File: src/rtl/mxreg_write_arbiter_pkg.sv
// mx_regs_pkg: MX register bank load addresses, FLAGS slot and write request type
package mx_regs_pkg;
    localparam int MX_WL = 8;
    localparam logic [7:0] LD_A     = 8'h00;
    localparam logic [7:0] LD_B     = 8'h01;
    localparam logic [7:0] LD_C     = 8'h02;
    localparam logic [7:0] LD_D     = 8'h03;
    localparam logic [7:0] LD_R0    = 8'h0C;
    localparam logic [7:0] LD_R1    = 8'h0D;
    localparam logic [7:0] LD_R2    = 8'h0E;
    localparam logic [7:0] LD_R3    = 8'h0F;
    localparam logic [7:0] FLAGS_A  = 8'h10;
    localparam logic [7:0] FLAGS_D  = 8'h11;
    localparam logic [7:0] ADDR_MAX = 8'h11;
    localparam int FLAGS_IDX = 7;
    typedef struct packed {
        logic [7:0]       addr;
        logic [MX_WL-1:0] data;
        logic [MX_WL-1:0] flags;
    } mx_wr_req_t;
    function automatic logic is_flags_addr(input logic [7:0] a);
        return a == FLAGS_A || a == FLAGS_D;
    endfunction
endpackage

File: src/rtl/mxreg_write_arbiter_if.sv
// mxreg_write_arbiter_if: requester side and bank write-port side of the MX write arbiter
interface mxreg_write_arbiter_if #(
    parameter int WORD_LENGTH = 8,
    parameter int DEPTH = 16,
    parameter int NREQ = 4
);
    logic [NREQ-1:0]                  req;
    logic [NREQ-1:0][7:0]             req_addr;
    logic [NREQ-1:0][WORD_LENGTH-1:0] req_data;
    logic [NREQ-1:0][WORD_LENGTH-1:0] req_flags;
    logic [NREQ-1:0]                  gnt;
    logic                             hold;
    logic [7:0]                       load_addr;
    logic                             load_en;
    logic [DEPTH-1:0][WORD_LENGTH-1:0] data_line;
    logic                             err;
    modport master(output req, req_addr, req_data, req_flags, hold,
                   input gnt, load_addr, load_en, data_line, err);
    modport slave(input req, req_addr, req_data, req_flags, hold,
                  output gnt, load_addr, load_en, data_line, err);
endinterface

File: src/rtl/mxreg_write_arbiter_rr_arbiter.sv
// mx_rr_arbiter: round-robin one-hot grant; pointer moves past the winner on each transfer
module mx_rr_arbiter #(
    parameter int N = 4
) (
    input  logic                           clk,
    input  logic                           rst,
    input  logic [N-1:0]                   req,
    input  logic                           advance,
    input  logic                           hold,
    output logic [N-1:0]                   gnt,
    output logic [(N > 1 ? $clog2(N) : 1)-1:0] win
);
    localparam int W = N > 1 ? $clog2(N) : 1;
    logic [W-1:0] ptr;
    logic [W-1:0] cand;
    logic found;
    always_comb begin
        found = 1'b0;
        win = '0;
        cand = '0;
        for (int k = 0; k < N; k++) begin
            cand = W'((int'(ptr) + k) % N);
            if (!found && req[cand]) begin
                found = 1'b1;
                win = cand;
            end
        end
        gnt = (hold || rst || !found) ? '0 : N'(1) << win;
    end
    always_ff @(posedge clk) begin
        if (rst) ptr <= '0;
        else if (advance) ptr <= (int'(win) == N - 1) ? '0 : win + 1'b1;
    end
endmodule

File: src/rtl/mxreg_write_arbiter.sv
// mxreg_write_arbiter: round-robin sharing of the MX bank write port with a registered write stage
module mxreg_write_arbiter
    import mx_regs_pkg::*;
#(
    parameter int WORD_LENGTH = 8,
    parameter int DEPTH = 16,
    parameter int NREQ = 4
) (
    input logic clk,
    input logic rst,
    mxreg_write_arbiter_if.slave bus
);
    localparam int W = NREQ > 1 ? $clog2(NREQ) : 1;
    logic [NREQ-1:0] gnt;
    logic [W-1:0] win;
    logic xfer;
    logic load_en, err;
    logic [7:0] load_addr;
    logic [WORD_LENGTH-1:0] wr_data, wr_flags;
    logic [DEPTH-1:0][WORD_LENGTH-1:0] data_line;
    mx_rr_arbiter #(.N(NREQ)) u_arb (
        .clk(clk), .rst(rst), .req(bus.req), .advance(xfer),
        .hold(bus.hold), .gnt(gnt), .win(win)
    );
    assign xfer = |(bus.req & gnt);
    always_ff @(posedge clk) begin
        if (rst) begin
            load_en <= 1'b0;
            load_addr <= '0;
            wr_data <= '0;
            wr_flags <= '0;
            err <= 1'b0;
        end else begin
            load_en <= xfer;
            if (xfer) begin
                load_addr <= bus.req_addr[win];
                wr_data <= bus.req_data[win];
                wr_flags <= bus.req_flags[win];
                err <= err | (bus.req_addr[win] > ADDR_MAX);
            end
        end
    end
    // Only the FLAGS slot differs, and only for the two flag-loading addresses
    always_comb begin
        data_line = '0;
        for (int k = 0; k < DEPTH; k++)
            data_line[k] = (k == FLAGS_IDX && is_flags_addr(load_addr)) ? wr_flags : wr_data;
    end
    assign bus.gnt = gnt;
    assign bus.load_en = load_en;
    assign bus.load_addr = load_addr;
    assign bus.data_line = data_line;
    assign bus.err = err;
endmodule
File: src/flat_wrapper.sv
// flat-port wrapper written by rule: the top's interface ports become plain ports
module mxreg_write_arbiter_flat import mx_regs_pkg::*;
#(
    parameter int WORD_LENGTH = 8,
    parameter int DEPTH = 16,
    parameter int NREQ = 4
)
  (clk, rst, bus_req, bus_req_addr, bus_req_data, bus_req_flags, bus_hold, bus_gnt, bus_load_addr, bus_load_en, bus_data_line, bus_err);
  mxreg_write_arbiter_if #(.WORD_LENGTH(WORD_LENGTH), .DEPTH(DEPTH), .NREQ(NREQ)) bus_i ();
  input logic clk;
  input logic rst;
  input wire logic [$bits(bus_i.req)-1:0] bus_req;
  input wire logic [$bits(bus_i.req_addr)-1:0] bus_req_addr;
  input wire logic [$bits(bus_i.req_data)-1:0] bus_req_data;
  input wire logic [$bits(bus_i.req_flags)-1:0] bus_req_flags;
  input wire logic [$bits(bus_i.hold)-1:0] bus_hold;
  output wire logic [$bits(bus_i.gnt)-1:0] bus_gnt;
  output wire logic [$bits(bus_i.load_addr)-1:0] bus_load_addr;
  output wire logic [$bits(bus_i.load_en)-1:0] bus_load_en;
  output wire logic [$bits(bus_i.data_line)-1:0] bus_data_line;
  output wire logic [$bits(bus_i.err)-1:0] bus_err;
  assign bus_i.req = bus_req;
  assign bus_i.req_addr = bus_req_addr;
  assign bus_i.req_data = bus_req_data;
  assign bus_i.req_flags = bus_req_flags;
  assign bus_i.hold = bus_hold;
  assign bus_gnt = bus_i.gnt;
  assign bus_load_addr = bus_i.load_addr;
  assign bus_load_en = bus_i.load_en;
  assign bus_data_line = bus_i.data_line;
  assign bus_err = bus_i.err;
  mxreg_write_arbiter #(.WORD_LENGTH(WORD_LENGTH), .DEPTH(DEPTH), .NREQ(NREQ)) u_core (.clk(clk), .rst(rst), .bus(bus_i));
endmodule
File: config.mk
export PLATFORM = asap7
export DESIGN_NAME = mxreg_write_arbiter_flat
export DESIGN_NICKNAME = d
export VERILOG_FILES = /design/src/rtl/mxreg_write_arbiter_pkg.sv /design/src/rtl/mxreg_write_arbiter_if.sv /design/src/rtl/mxreg_write_arbiter_rr_arbiter.sv /design/src/rtl/mxreg_write_arbiter.sv /design/src/flat_wrapper.sv
export SDC_FILE = /design/constraint.sdc
export NUM_CORES = 1
export LEC_CHECK = 0
export ABC_AREA = 1
export BUFFER_PORTS_ARGS = -buffer_cell BUFx2_ASAP7_75t_R
export CORE_MARGIN = 1.2
export CORE_UTILIZATION = 35
export CORNER = TC
export CTS_CLUSTER_SIZE = 8
export DETAILED_ROUTE_END_ITERATION = 8
export MAX_ROUTING_LAYER = M5
export PLACE_DENSITY = 0.77
export REMOVE_ABC_BUFFERS = 1
export SLEW_MARGIN = 0
export SYNTH_ARGS = -nofsm -noshare
export SYNTH_HDL_FRONTEND = slang
export SYNTH_SLANG_ARGS = --single-unit
File: constraint.sdc
# times in ps, capacitances in fF
create_clock -name clk -period 900 [get_ports clk]
set_input_delay 180 -clock clk [delete_from_list [all_inputs] [get_ports clk]]
set_output_delay 180 -clock clk [all_outputs]
set_load 3 [all_outputs]
==> results.py, run 1 <==
metrics = {
    "outcome": {
        "outcome": "finished clean",
    },
    "synth": {
        "synth.distinct_cells": 27,
        "netlist_instances": 495,
        "synth-seq-cells": 28,
        "synth_area_per_cell_sq_um": 0.09788,
        "yosys_warnings": 1,
        "synth_area_sq_um": 48.45,
        "synth.yosys.seq_area_share_pct": 16.85,
    },
    "clock_tree": {
        "cts_buffer_depth": 2,
        "clock_latency_ps": 57,
        "cts_made_buffers": 3,
        "hold_buffers": 0,
        "tritoncts": "done",
        "ctsRootBufferMaster": "BUFx4",
        "ctsResizeCount": 0,
        "cts.clk_slew.worst_paths_ps": 33,
        "clkSinkCount": 28,
        "postCtsSetupRepairBufs": 0,
        "htree_levels": 1,
    },
    "drt": {
        "m2Wirelength_um": 509,
        "vias_per_cell": 5.964,
        "vias": 4175,
        "postRouteAntennaNets": 0,
        "wl_per_cell_um": 1.977,
        "drc": 0,
        "wl_m3_um": 568,
        "finalWirelength_um": 1384,
        "first_pass_iters": 2,
        "wl_m4_um": 190,
        "drt_iter0_markers": 82,
    },
    "job": {
        "maxCapViolCount": 0,
    },
    "finish": {
        "nets": 718,
        "area_growth_pct": 22.51,
        "fillCellCount": 774,
        "n_antenna_cell": 0,
        "final_area_sq_um": 59.36,
        "fin_cells": 700,
        "final_common_cell": "BUFx2",
        "final_cell_mix": "BUFx2, NAND2x1, INVx1",
        "multi_input_area_sq_um": 27.69,
        "seq_area_sq_um": 8.165,
        "final_layout_size_suffix_gt1_share_pct": 48.53,
    },
    "timing": {
        "max_slew_margin_pct": 44.79,
        "final.setup.tns_ps": 0,
        "maxSlewViolCount": 0,
        "max_slew.worst_pin.slew_ps": 176.7,
        "fin_ws_ps": 174.4,
        "fmax_mhz": 1378,
        "period_share_pct": 80.62,
        "layout_min_cycle_time_ps": 725.6,
        "fin_skew_ps": 3.915,
        "setup-violations-final": 0,
        "hold_violations": 0,
        "rsz0062_at_grt": "no",
    },
    "floorplan": {
        "fp-row-count": 43,
        "die_w_um": 14.17,
        "fp.dieH_um": 14.17,
        "dieArea_sq_um": 200.6,
        "core_area_sq_um": 136.0,
        "initial_core_util_pct": 35.61,
        "num_io_pins": 245,
    },
    "setup_path": {
        "crit_family": "simple AND/OR/NAND/NOR gates",
        "path_class": "reg -> out",
        "cpPeakStageDelay_ps": 122,
        "critPathMaxFanout": 28,
        "worst_path_max_delay_cell": "DFFHQNx1",
        "end_kind": "output port",
        "path_buf_inv": 3,
        "required_ps": 720,
        "arrival_ps": 546,
        "crit_path_frequent_cell": "NOR2x1",
        "critPathLaunchType": "flop",
        "crit_chain": "INVx3, NOR2x1, NOR2x1, NOR2x1, OAI21x1, NAND2x2, OAI21x1, INVx4, NAND2x2, NOR2x2, BUFx2",
    },
    "placed_design": {
        "placed_cells": 696,
        "place_area_sq_um": 58.98,
        "dpl.hpwl_um": 1153,
        "gp_congestion": 0.5643,
        "numPortBuffers": 244,
        "pre_cts_ws_ps": 201.8,
    },
    "grt": {
        "grt_pass1_vias": 4094,
        "m3_usage_pct": 14.91,
        "grt_max_degree": 34,
        "grt_use_m2_pct": 16.48,
        "grt_remaining_overflow": 0,
        "m4_usage_pct": 3.210,
        "grt-busiest-layer": "M2",
        "grt_pass1_wl_um": 2020,
        "grt_usage_pct": 10.37,
    },
    "power_and_ir_drop": {
        "vdd_ir_drop_max_mv": 2.446,
        "leakage_nw": 49.34,
        "cellPowerDensity_nw_per_um2": 6330,
        "power_mw": 0.3757,
    },
    "hold_path": {
        "holdCritPathClass": "reg -> reg",
    },
}
power by group:
part	switching (mW)	internal, mW	total [mW]
Clock	0.0121	0.00660	0.0187
Combinational	0.191	0.106	0.297
Sequential	0.00804	0.0518	0.0598
Total	0.211	0.165	0.376
layer usage:
| metal | part of all wire (%) | up-vias |
|---|---|---|
| M4 | 14 | 98 |
| M6 | 0 | 0 |
| M1 | - | 1698 |
| M2 | 37 | 2058 |
| M5 | 8.3 | 0 |
| M7 | 0 | - |
| M3 | 41 | 321 |
cells in the mapped netlist:
cell      number  area [sq um]
AND2x2         7        0.6124
AND3x1         4        0.3499
AND5x1         1        0.1166
AO21x1        50         4.374
AO22x1         1        0.1312
AO32x1         2        0.2333
AOI21x1       20         2.333
AOI22x1        1        0.1458
BUFx12f        1        0.2624
BUFx2        124         9.040
BUFx3          5        0.4374
BUFx6f         2        0.2916
DFFHQNx1      28         8.165
INVx1         55         2.406
INVx3          1       0.07290
INVx4          1       0.08748
NAND2x1       72         6.299
NAND2x2        2        0.2916
NAND3x1        3        0.4811
NOR2x1        38         3.324
NOR2x2         4        0.5832
NOR3x1         3        0.4811
OA21x2        30         3.062
OAI21x1       34         3.966
OAI22x1        4        0.5832
XNOR2x2        1        0.1604
XOR2x2         1        0.1604
logic make-up (layout without fill, tap and decap cells):
kind of cell / Yosys count / after routing / share of synthesized area, %
simple gates: 134 / 134 / 25.88
buf+inv: 189 / 308 / 26.00
flops: 28 / 28 / 16.85
xor+xnor: 2 / 2 / 0.6621
compound gates: 142 / 142 / 30.60
final timing paths:
kind,start,end,slack (ps),cells after the start
setup / recovery,u_core.u_arb.ptr[0],bus_gnt[1],174,11
hold reg to reg,u_core.bus.load_addr[5],u_core.bus.load_addr[5],55,1
setup reg to reg,u_core.u_arb.ptr[0],u_core.wr_flags[2],380,13
hold / removal,u_core.bus.load_addr[5],u_core.bus.load_addr[5],55,1
per-stage QoR:
| stage | utilization (%) | hold WS, ps |
|---|---|---|
| 5_1_grt | 43.63 | 54.98 |
| 6_report | 43.63 | 54.61 |
| 3_3_place_gp | 43.35 | 54.28 |
| 3_5_place_dp | 43.35 | 54.84 |
| 2_1_floorplan | - | 52.60 |
| 4_1_cts | 43.63 | 54.00 |
final cells by class:
cell class                      instances  share of cell area (%)
Multi-Input combinational cell        278                   46.65
Timing Repair Buffer                  247                   30.41
Tap cell                               86                   4.225
Sequential cell                        28                   13.76
Clock buffer                            3                  0.5158
Inverter                               57                   4.323
Clock inverter                          1                  0.1228
sequential cells by signal, indices dropped and copies added (netlist names):
| name | flops |
|---|---|
| u_core.bus.load_addr | 8 |
| u_core.wr_data | 8 |
| u_core.wr_flags | 8 |
| u_core.u_arb.ptr | 2 |
| u_core.bus.err | 1 |
| u_core.bus.load_en | 1 |
(Power assumes the default switching activity.)
==> run 2, diff against run 1 <==
- ABC_AREA: 1 -> 0
- PLACE_DENSITY: 0.77 -> 0.82
- clock period: 900 -> 610 ps (I/O delays scaled with it)
==> run 2 against run 1 <==
Worst hold slack worse by 2.8 ps; die area down 14%; synthesized area down 17%; critical path depth down 4; global-route usage up 0.91 points; via count down 8.7%; sequential power up 11%; cell area down 14%; first-iteration DRC count up 21%; setup slack worse by 65 ps; critical endpoint is now bus_gnt[2]; highest routed layer unchanged.
==> results.py, run 2 <==
metrics = {
    "timing": {
        "period_share_pct": 82.01,
        "maxSlewViolCount": 0,
        "setup-violations-final": 0,
        "max_slew.worst_pin.slew_ps": 186.8,
        "final.setup.tns_ps": 0,
        "fmax_mhz": 1999,
        "max_slew_margin_pct": 41.62,
        "rsz0062_at_grt": "no",
        "fin_skew_ps": 3.269,
        "hold_violations": 0,
        "layout_min_cycle_time_ps": 500.2,
    },
    "floorplan": {
        "initial_core_util_pct": 35.90,
        "core_area_sq_um": 112.6,
        "fp-row-count": 39,
        "fp.dieH_um": 13.15,
        "die_w_um": 13.15,
        "num_io_pins": 245,
        "dieArea_sq_um": 172.8,
    },
    "clock_tree": {
        "postCtsSetupRepairBufs": 0,
        "cts_buffer_depth": 2,
        "tritoncts": "done",
        "clkSinkCount": 28,
        "htree_levels": 1,
        "cts.clk_slew.worst_paths_ps": 30,
        "ctsResizeCount": 0,
        "cts_made_buffers": 3,
        "ctsRootBufferMaster": "BUFx4",
        "hold_buffers": 0,
        "clock_latency_ps": 55,
    },
    "hold_path": {
        "holdCritPathClass": "reg -> reg",
    },
    "setup_path": {
        "path_class": "in -> out",
        "critPathMaxFanout": 28,
        "required_ps": 488,
        "critPathLaunchType": "input pin",
        "arrival_ps": 378,
        "end_kind": "output port",
    },
    "synth": {
        "synth_fa_ha_area_share_pct": 0,
        "synth-seq-cells": 28,
        "synth_area_leader_cell": "BUFx2",
        "yosys_warnings": 1,
        "synth.yosys.seq_area_share_pct": 20.20,
        "synth.distinct_cells": 27,
        "yosys-top-cells-area": "BUFx2, DFFHQNx1, AND2x2",
        "synth_common_cells": "BUFx2, AND2x2, INVx1, DFFHQNx1, AND3x1",
        "synth_comb_area_leader": "buffers and inverters",
        "synth_area_per_cell_sq_um": 0.1026,
        "yosys.area_share.simple_pct": 25.61,
        "synth_top_area_share_pct": 23.27,
        "netlist_instances": 394,
        "synth_area_sq_um": 40.42,
        "synth-compound-area-share_pct": 25.47,
        "synth_xor_area_share_pct": 0.3968,
        "synthArstFlopShare_pct": 0,
        "ys.flop_type": "DFFHQNx1",
        "synth.most_common_cell": "BUFx2",
    },
    "finish": {
        "area_growth_pct": 26.19,
        "final_core_util_pct": 45.30,
        "n_antenna_cell": 0,
        "nets": 614,
        "final_common_cell": "BUFx2",
        "reg_top3": "u_core.bus.load_addr x8, u_core.wr_data x8, u_core.wr_flags x8",
        "final_cell_mix": "BUFx2, AND2x2, INVx1",
        "final_layout_size_suffix_gt1_share_pct": 65.62,
    },
    "drt": {
        "wl_per_cell_um": 2.181,
        "postRouteAntennaNets": 0,
        "first_pass_iters": 4,
        "drt_iter0_markers": 99,
        "vias": 3813,
        "m2Wirelength_um": 454,
        "drc": 0,
        "wl_m4_um": 121,
        "finalWirelength_um": 1280,
        "vias_per_cell": 6.496,
        "wl_m3_um": 578,
    },
    "power_and_ir_drop": {
        "cellPowerDensity_nw_per_um2": 4829,
        "leakage_nw": 45.61,
        "vdd_ir_drop_max_mv": 1.999,
    },
    "job": {
        "maxCapViolCount": 0,
    },
    "grt": {
        "grt_max_degree": 29,
        "grt_remaining_overflow": 0,
        "grt_pass1_wl_um": 1976,
        "grt_usage_pct": 11.28,
        "grt_pass1_vias": 3825,
    },
    "placed_design": {
        "gp_congestion": 0.5751,
        "numPortBuffers": 244,
        "dpl.hpwl_um": 1049,
    },
    "outcome": {
        "outcome": "finished clean",
    },
}
## run 2: layout make-up
type                            count  area, sq um
Fill cell                         565        61.59
Sequential cell                    28        8.165
Multi-Input combinational cell    199        20.81
Inverter                           32        1.400
Tap cell                           78        2.274
Clock buffer                        3       0.3062
Timing Repair Buffer              247        18.05
## run 2: report_power, final
part | internal, mW | switching (mW)
clock | 0.00908 | 0.0162
sequential | 0.0631 | 0.00305
combinational | 0.0699 | 0.0849
total | 0.142 | 0.104
## run 2: logic make-up (layout without fill, tap and decap cells)
logic type / Yosys count / count (layout)
compound gates: 81 / 81
buf+inv: 167 / 282
xor+xnor: 1 / 1
flops: 28 / 28
simple gates: 117 / 117
## run 2: through the flow
| stage | power, mW | worst slack (ps) | hold slack (ps) | cell area [sq um] | instances |
|---|---|---|---|---|---|
| 6_report | 0.2463 | 109.8 | 51.81 | 51.00 | 587 |
| 2_1_floorplan | 0.1670 | 135.8 | 50.25 | 30.37 | 259 |
| 3_3_place_gp | 0.2231 | 117.1 | 52.87 | 50.69 | 584 |
| 5_1_grt | 0.2564 | 98.76 | 54.05 | 51.00 | 587 |
| 3_5_place_dp | 0.2247 | 113.4 | 52.87 | 50.69 | 584 |
| 4_1_cts | 0.2486 | 113.4 | 52.33 | 51.00 | 587 |
## run 2: worst max-delay path, cell delays in order
cell     delay (ps)
BUFx2            20
OR4x1            48
AND2x2           30
NAND2x1          16
INVx1            72
AND3x1           41
BUFx2            24
## run 2: path summary, 6_finish.rpt
check	start	to	slack (ps)	cells past startpoint
setup reg to reg	u_core.u_arb.ptr[0]	u_core.bus.err	197	8
hold reg to reg	u_core.bus.load_addr[4]	u_core.bus.load_addr[4]	52	1
hold / removal	u_core.bus.load_addr[4]	u_core.bus.load_addr[4]	52	1
setup / recovery	bus_req[2]	bus_gnt[2]	110	7
## run 2: metal layers
metal,track usage (%),part of all wire (%)
M2,17.73,35
M3,17.14,45
M4,2.476,9.5
M5,5.003,9.8
M6,-,0
M7,-,0
==> run 3, diff against run 2 <==
- clock period: 610 -> 440 ps (I/O delays scaled with it)
==> run 3 against run 2 <==
Clock-buffer cell count is 1 higher; wire length is 1.7% higher; cell area rose by 1.3%; critical path depth decreased by 2; first-iteration DRC count down 28%; flip-flop and latch count unchanged; die area unchanged; register-to-register slack worse by 110 ps; sequential power is 39% higher.
==> results.py, run 3 (same netlist as run 2, synthesis figures left out) <==
metrics = {
    "timing": {
        "rsz0062_at_grt": "no",
        "hold_violations": 0,
        "setup-violations-final": 0,
        "fmax_mhz": 2408,
        "max_slew_margin_pct": 58.06,
        "hold_slack_ps": 53.69,
        "period_share_pct": 94.37,
        "layout_min_cycle_time_ps": 415.2,
        "final.setup.tns_ps": 0,
        "maxSlewViolCount": 0,
        "fin_skew_ps": 3.525,
        "max_slew.worst_pin.slew_ps": 134.2,
    },
    "floorplan": {
        "fp-row-count": 39,
        "dieArea_sq_um": 172.8,
        "num_io_pins": 245,
        "initial_core_util_pct": 35.90,
        "die_w_um": 13.15,
        "core_area_sq_um": 112.6,
        "fp.dieH_um": 13.15,
    },
    "power_and_ir_drop": {
        "power_frac_clock_pct": 11.7,
        "combinationalPowerShare_pct": 62.1,
        "vdd_ir_drop_max_mv": 2.769,
        "switchingPower_mw": 0.1461,
        "power.internal_mw": 0.2028,
        "swShare_pct": 41.87,
        "power_mw": 0.3490,
        "leakage_nw": 46.49,
        "pwr-share-seq_pct": 26.3,
        "cellPowerDensity_nw_per_um2": 6757,
    },
    "setup_path": {
        "critPathLaunchType": "flop",
        "crit_family": "simple AND/OR/NAND/NOR gates",
        "worst_path_max_delay_cell": "DFFHQNx1",
        "crit_chain": "INVx1, AND3x1, AO211x2, AND3x1, BUFx2",
        "path_class": "reg -> out",
        "r2r_slack_ps": 85,
        "cpPeakStageDelay_ps": 73,
        "crit_path_frequent_cell": "AND3x1",
        "reg2reg_depth": 8,
        "arrival_ps": 327,
        "required_ps": 352,
        "end_kind": "output port",
        "path_buf_inv": 2,
        "rr_endpoint": "u_core.bus.err",
        "critPathMaxFanout": 26,
        "timing.rr.start": "u_core.u_arb.ptr[1]",
    },
    "clock_tree": {
        "cts_buffer_depth": 2,
        "ctsRootBufferMaster": "BUFx4",
        "cts.clk_slew.worst_paths_ps": 31,
        "ctsResizeCount": 0,
        "clkSinkCount": 28,
        "cts_made_buffers": 3,
        "tritoncts": "done",
        "htree_levels": 1,
        "clock_latency_ps": 56,
        "postCtsSetupRepairBufs": 0,
        "hold_buffers": 0,
    },
    "finish": {
        "fin_cells": 594,
        "final_layout_size_suffix_gt1_share_pct": 66.09,
        "nets": 620,
        "area_growth_pct": 27.78,
        "reg_top3": "u_core.bus.load_addr x8, u_core.wr_data x8, u_core.wr_flags x8",
        "final_area_sq_um": 51.64,
        "n_antenna_cell": 0,
        "final_cell_mix": "BUFx2, AND2x2, INVx1",
        "final_common_cell": "BUFx2",
    },
    "placed_design": {
        "gp_congestion": 0.5744,
        "placed_cells": 590,
        "place_area_sq_um": 51.22,
        "numPortBuffers": 244,
        "dpl.hpwl_um": 1067,
    },
    "hold_path": {
        "hold_depth": 1,
        "holdCritPathClass": "reg -> reg",
        "hold_end": "u_core.bus.load_addr[4]",
        "hold_start": "u_core.bus.load_addr[4]",
    },
    "grt": {
        "grt_pass1_vias": 3810,
        "grt_usage_pct": 11.27,
        "grt_max_degree": 31,
        "grt_pass1_wl_um": 1949,
        "grt_remaining_overflow": 0,
    },
    "outcome": {
        "outcome": "finished clean",
    },
    "drt": {
        "drc": 0,
        "vias_per_cell": 6.488,
        "drt_iter0_markers": 71,
        "finalWirelength_um": 1302,
        "first_pass_iters": 4,
        "wl_per_cell_um": 2.192,
        "postRouteAntennaNets": 0,
        "vias": 3854,
    },
    "job": {
        "maxCapViolCount": 0,
    },
}
run 3: cell types whose count changed in the layout (fill, tap and decap cells not counted):
cell    delta
BUFx3      +6
BUFx4f     +1
run 3: worst max-delay path by stage:
stage / start / slack, ps / depth (start not counted) / endpoint
global route: u_core.u_arb.ptr[0] / 14 / 5 / bus_gnt[3]
CTS: u_core.u_arb.ptr[1] / 26 / 5 / bus_gnt[2]
detailed placement: bus_req[2] / 46 / 7 / bus_gnt[2]
global placement: bus_req[2] / 50 / 7 / bus_gnt[2]
floorplan: bus_req[1] / 34 / 4 / bus_gnt[0]
finish: u_core.u_arb.ptr[1] / 25 / 5 / bus_gnt[2]
run 3: final cells by class:
type,instances,area [sq um]
timing repair buffer,253,18.57
tap,78,2.274
sequential,28,8.165
fill,599,60.94
clock buffer,4,0.4228
inverter,32,1.400
multi-input combinational,199,20.81
run 3: through the flow:
| step | setup WS [ps] | util [%] |
|---|---|---|
| floorplan | 33.77 | - |
| global placement | 49.52 | 45.49 |
| detailed placement | 45.72 | 45.49 |
| CTS | 26.40 | 45.87 |
| global route | 13.87 | 45.87 |
| finish | 24.79 | 45.87 |
run 3: routing by layer:
| metal | part of all wire [%] | global-route usage, % | routed length (um) |
|---|---|---|---|
| M3 | 45 | 17.33 | 589 |
| M6 | 0 | - | 0 |
| M2 | 34 | 16.37 | 447 |
| M4 | 10 | 3.715 | 135 |
| M7 | 0 | - | 0 |
| M5 | 10 | 4.980 | 130 |
run 3: power groups by stage:
| stage | Sequential (mW) | Clock [mW] | Combinational (mW) |
|---|---|---|---|
| after global placement | 0.0949 | 0 | 0.216 |
| after global routing | 0.0921 | 0.0436 | 0.226 |
| final | 0.0917 | 0.0407 | 0.217 |
| after detailed placement | 0.0950 | 0 | 0.219 |
| after CTS | 0.0917 | 0.0419 | 0.219 |
| after floorplan | 0.0945 | 0 | 0.137 |
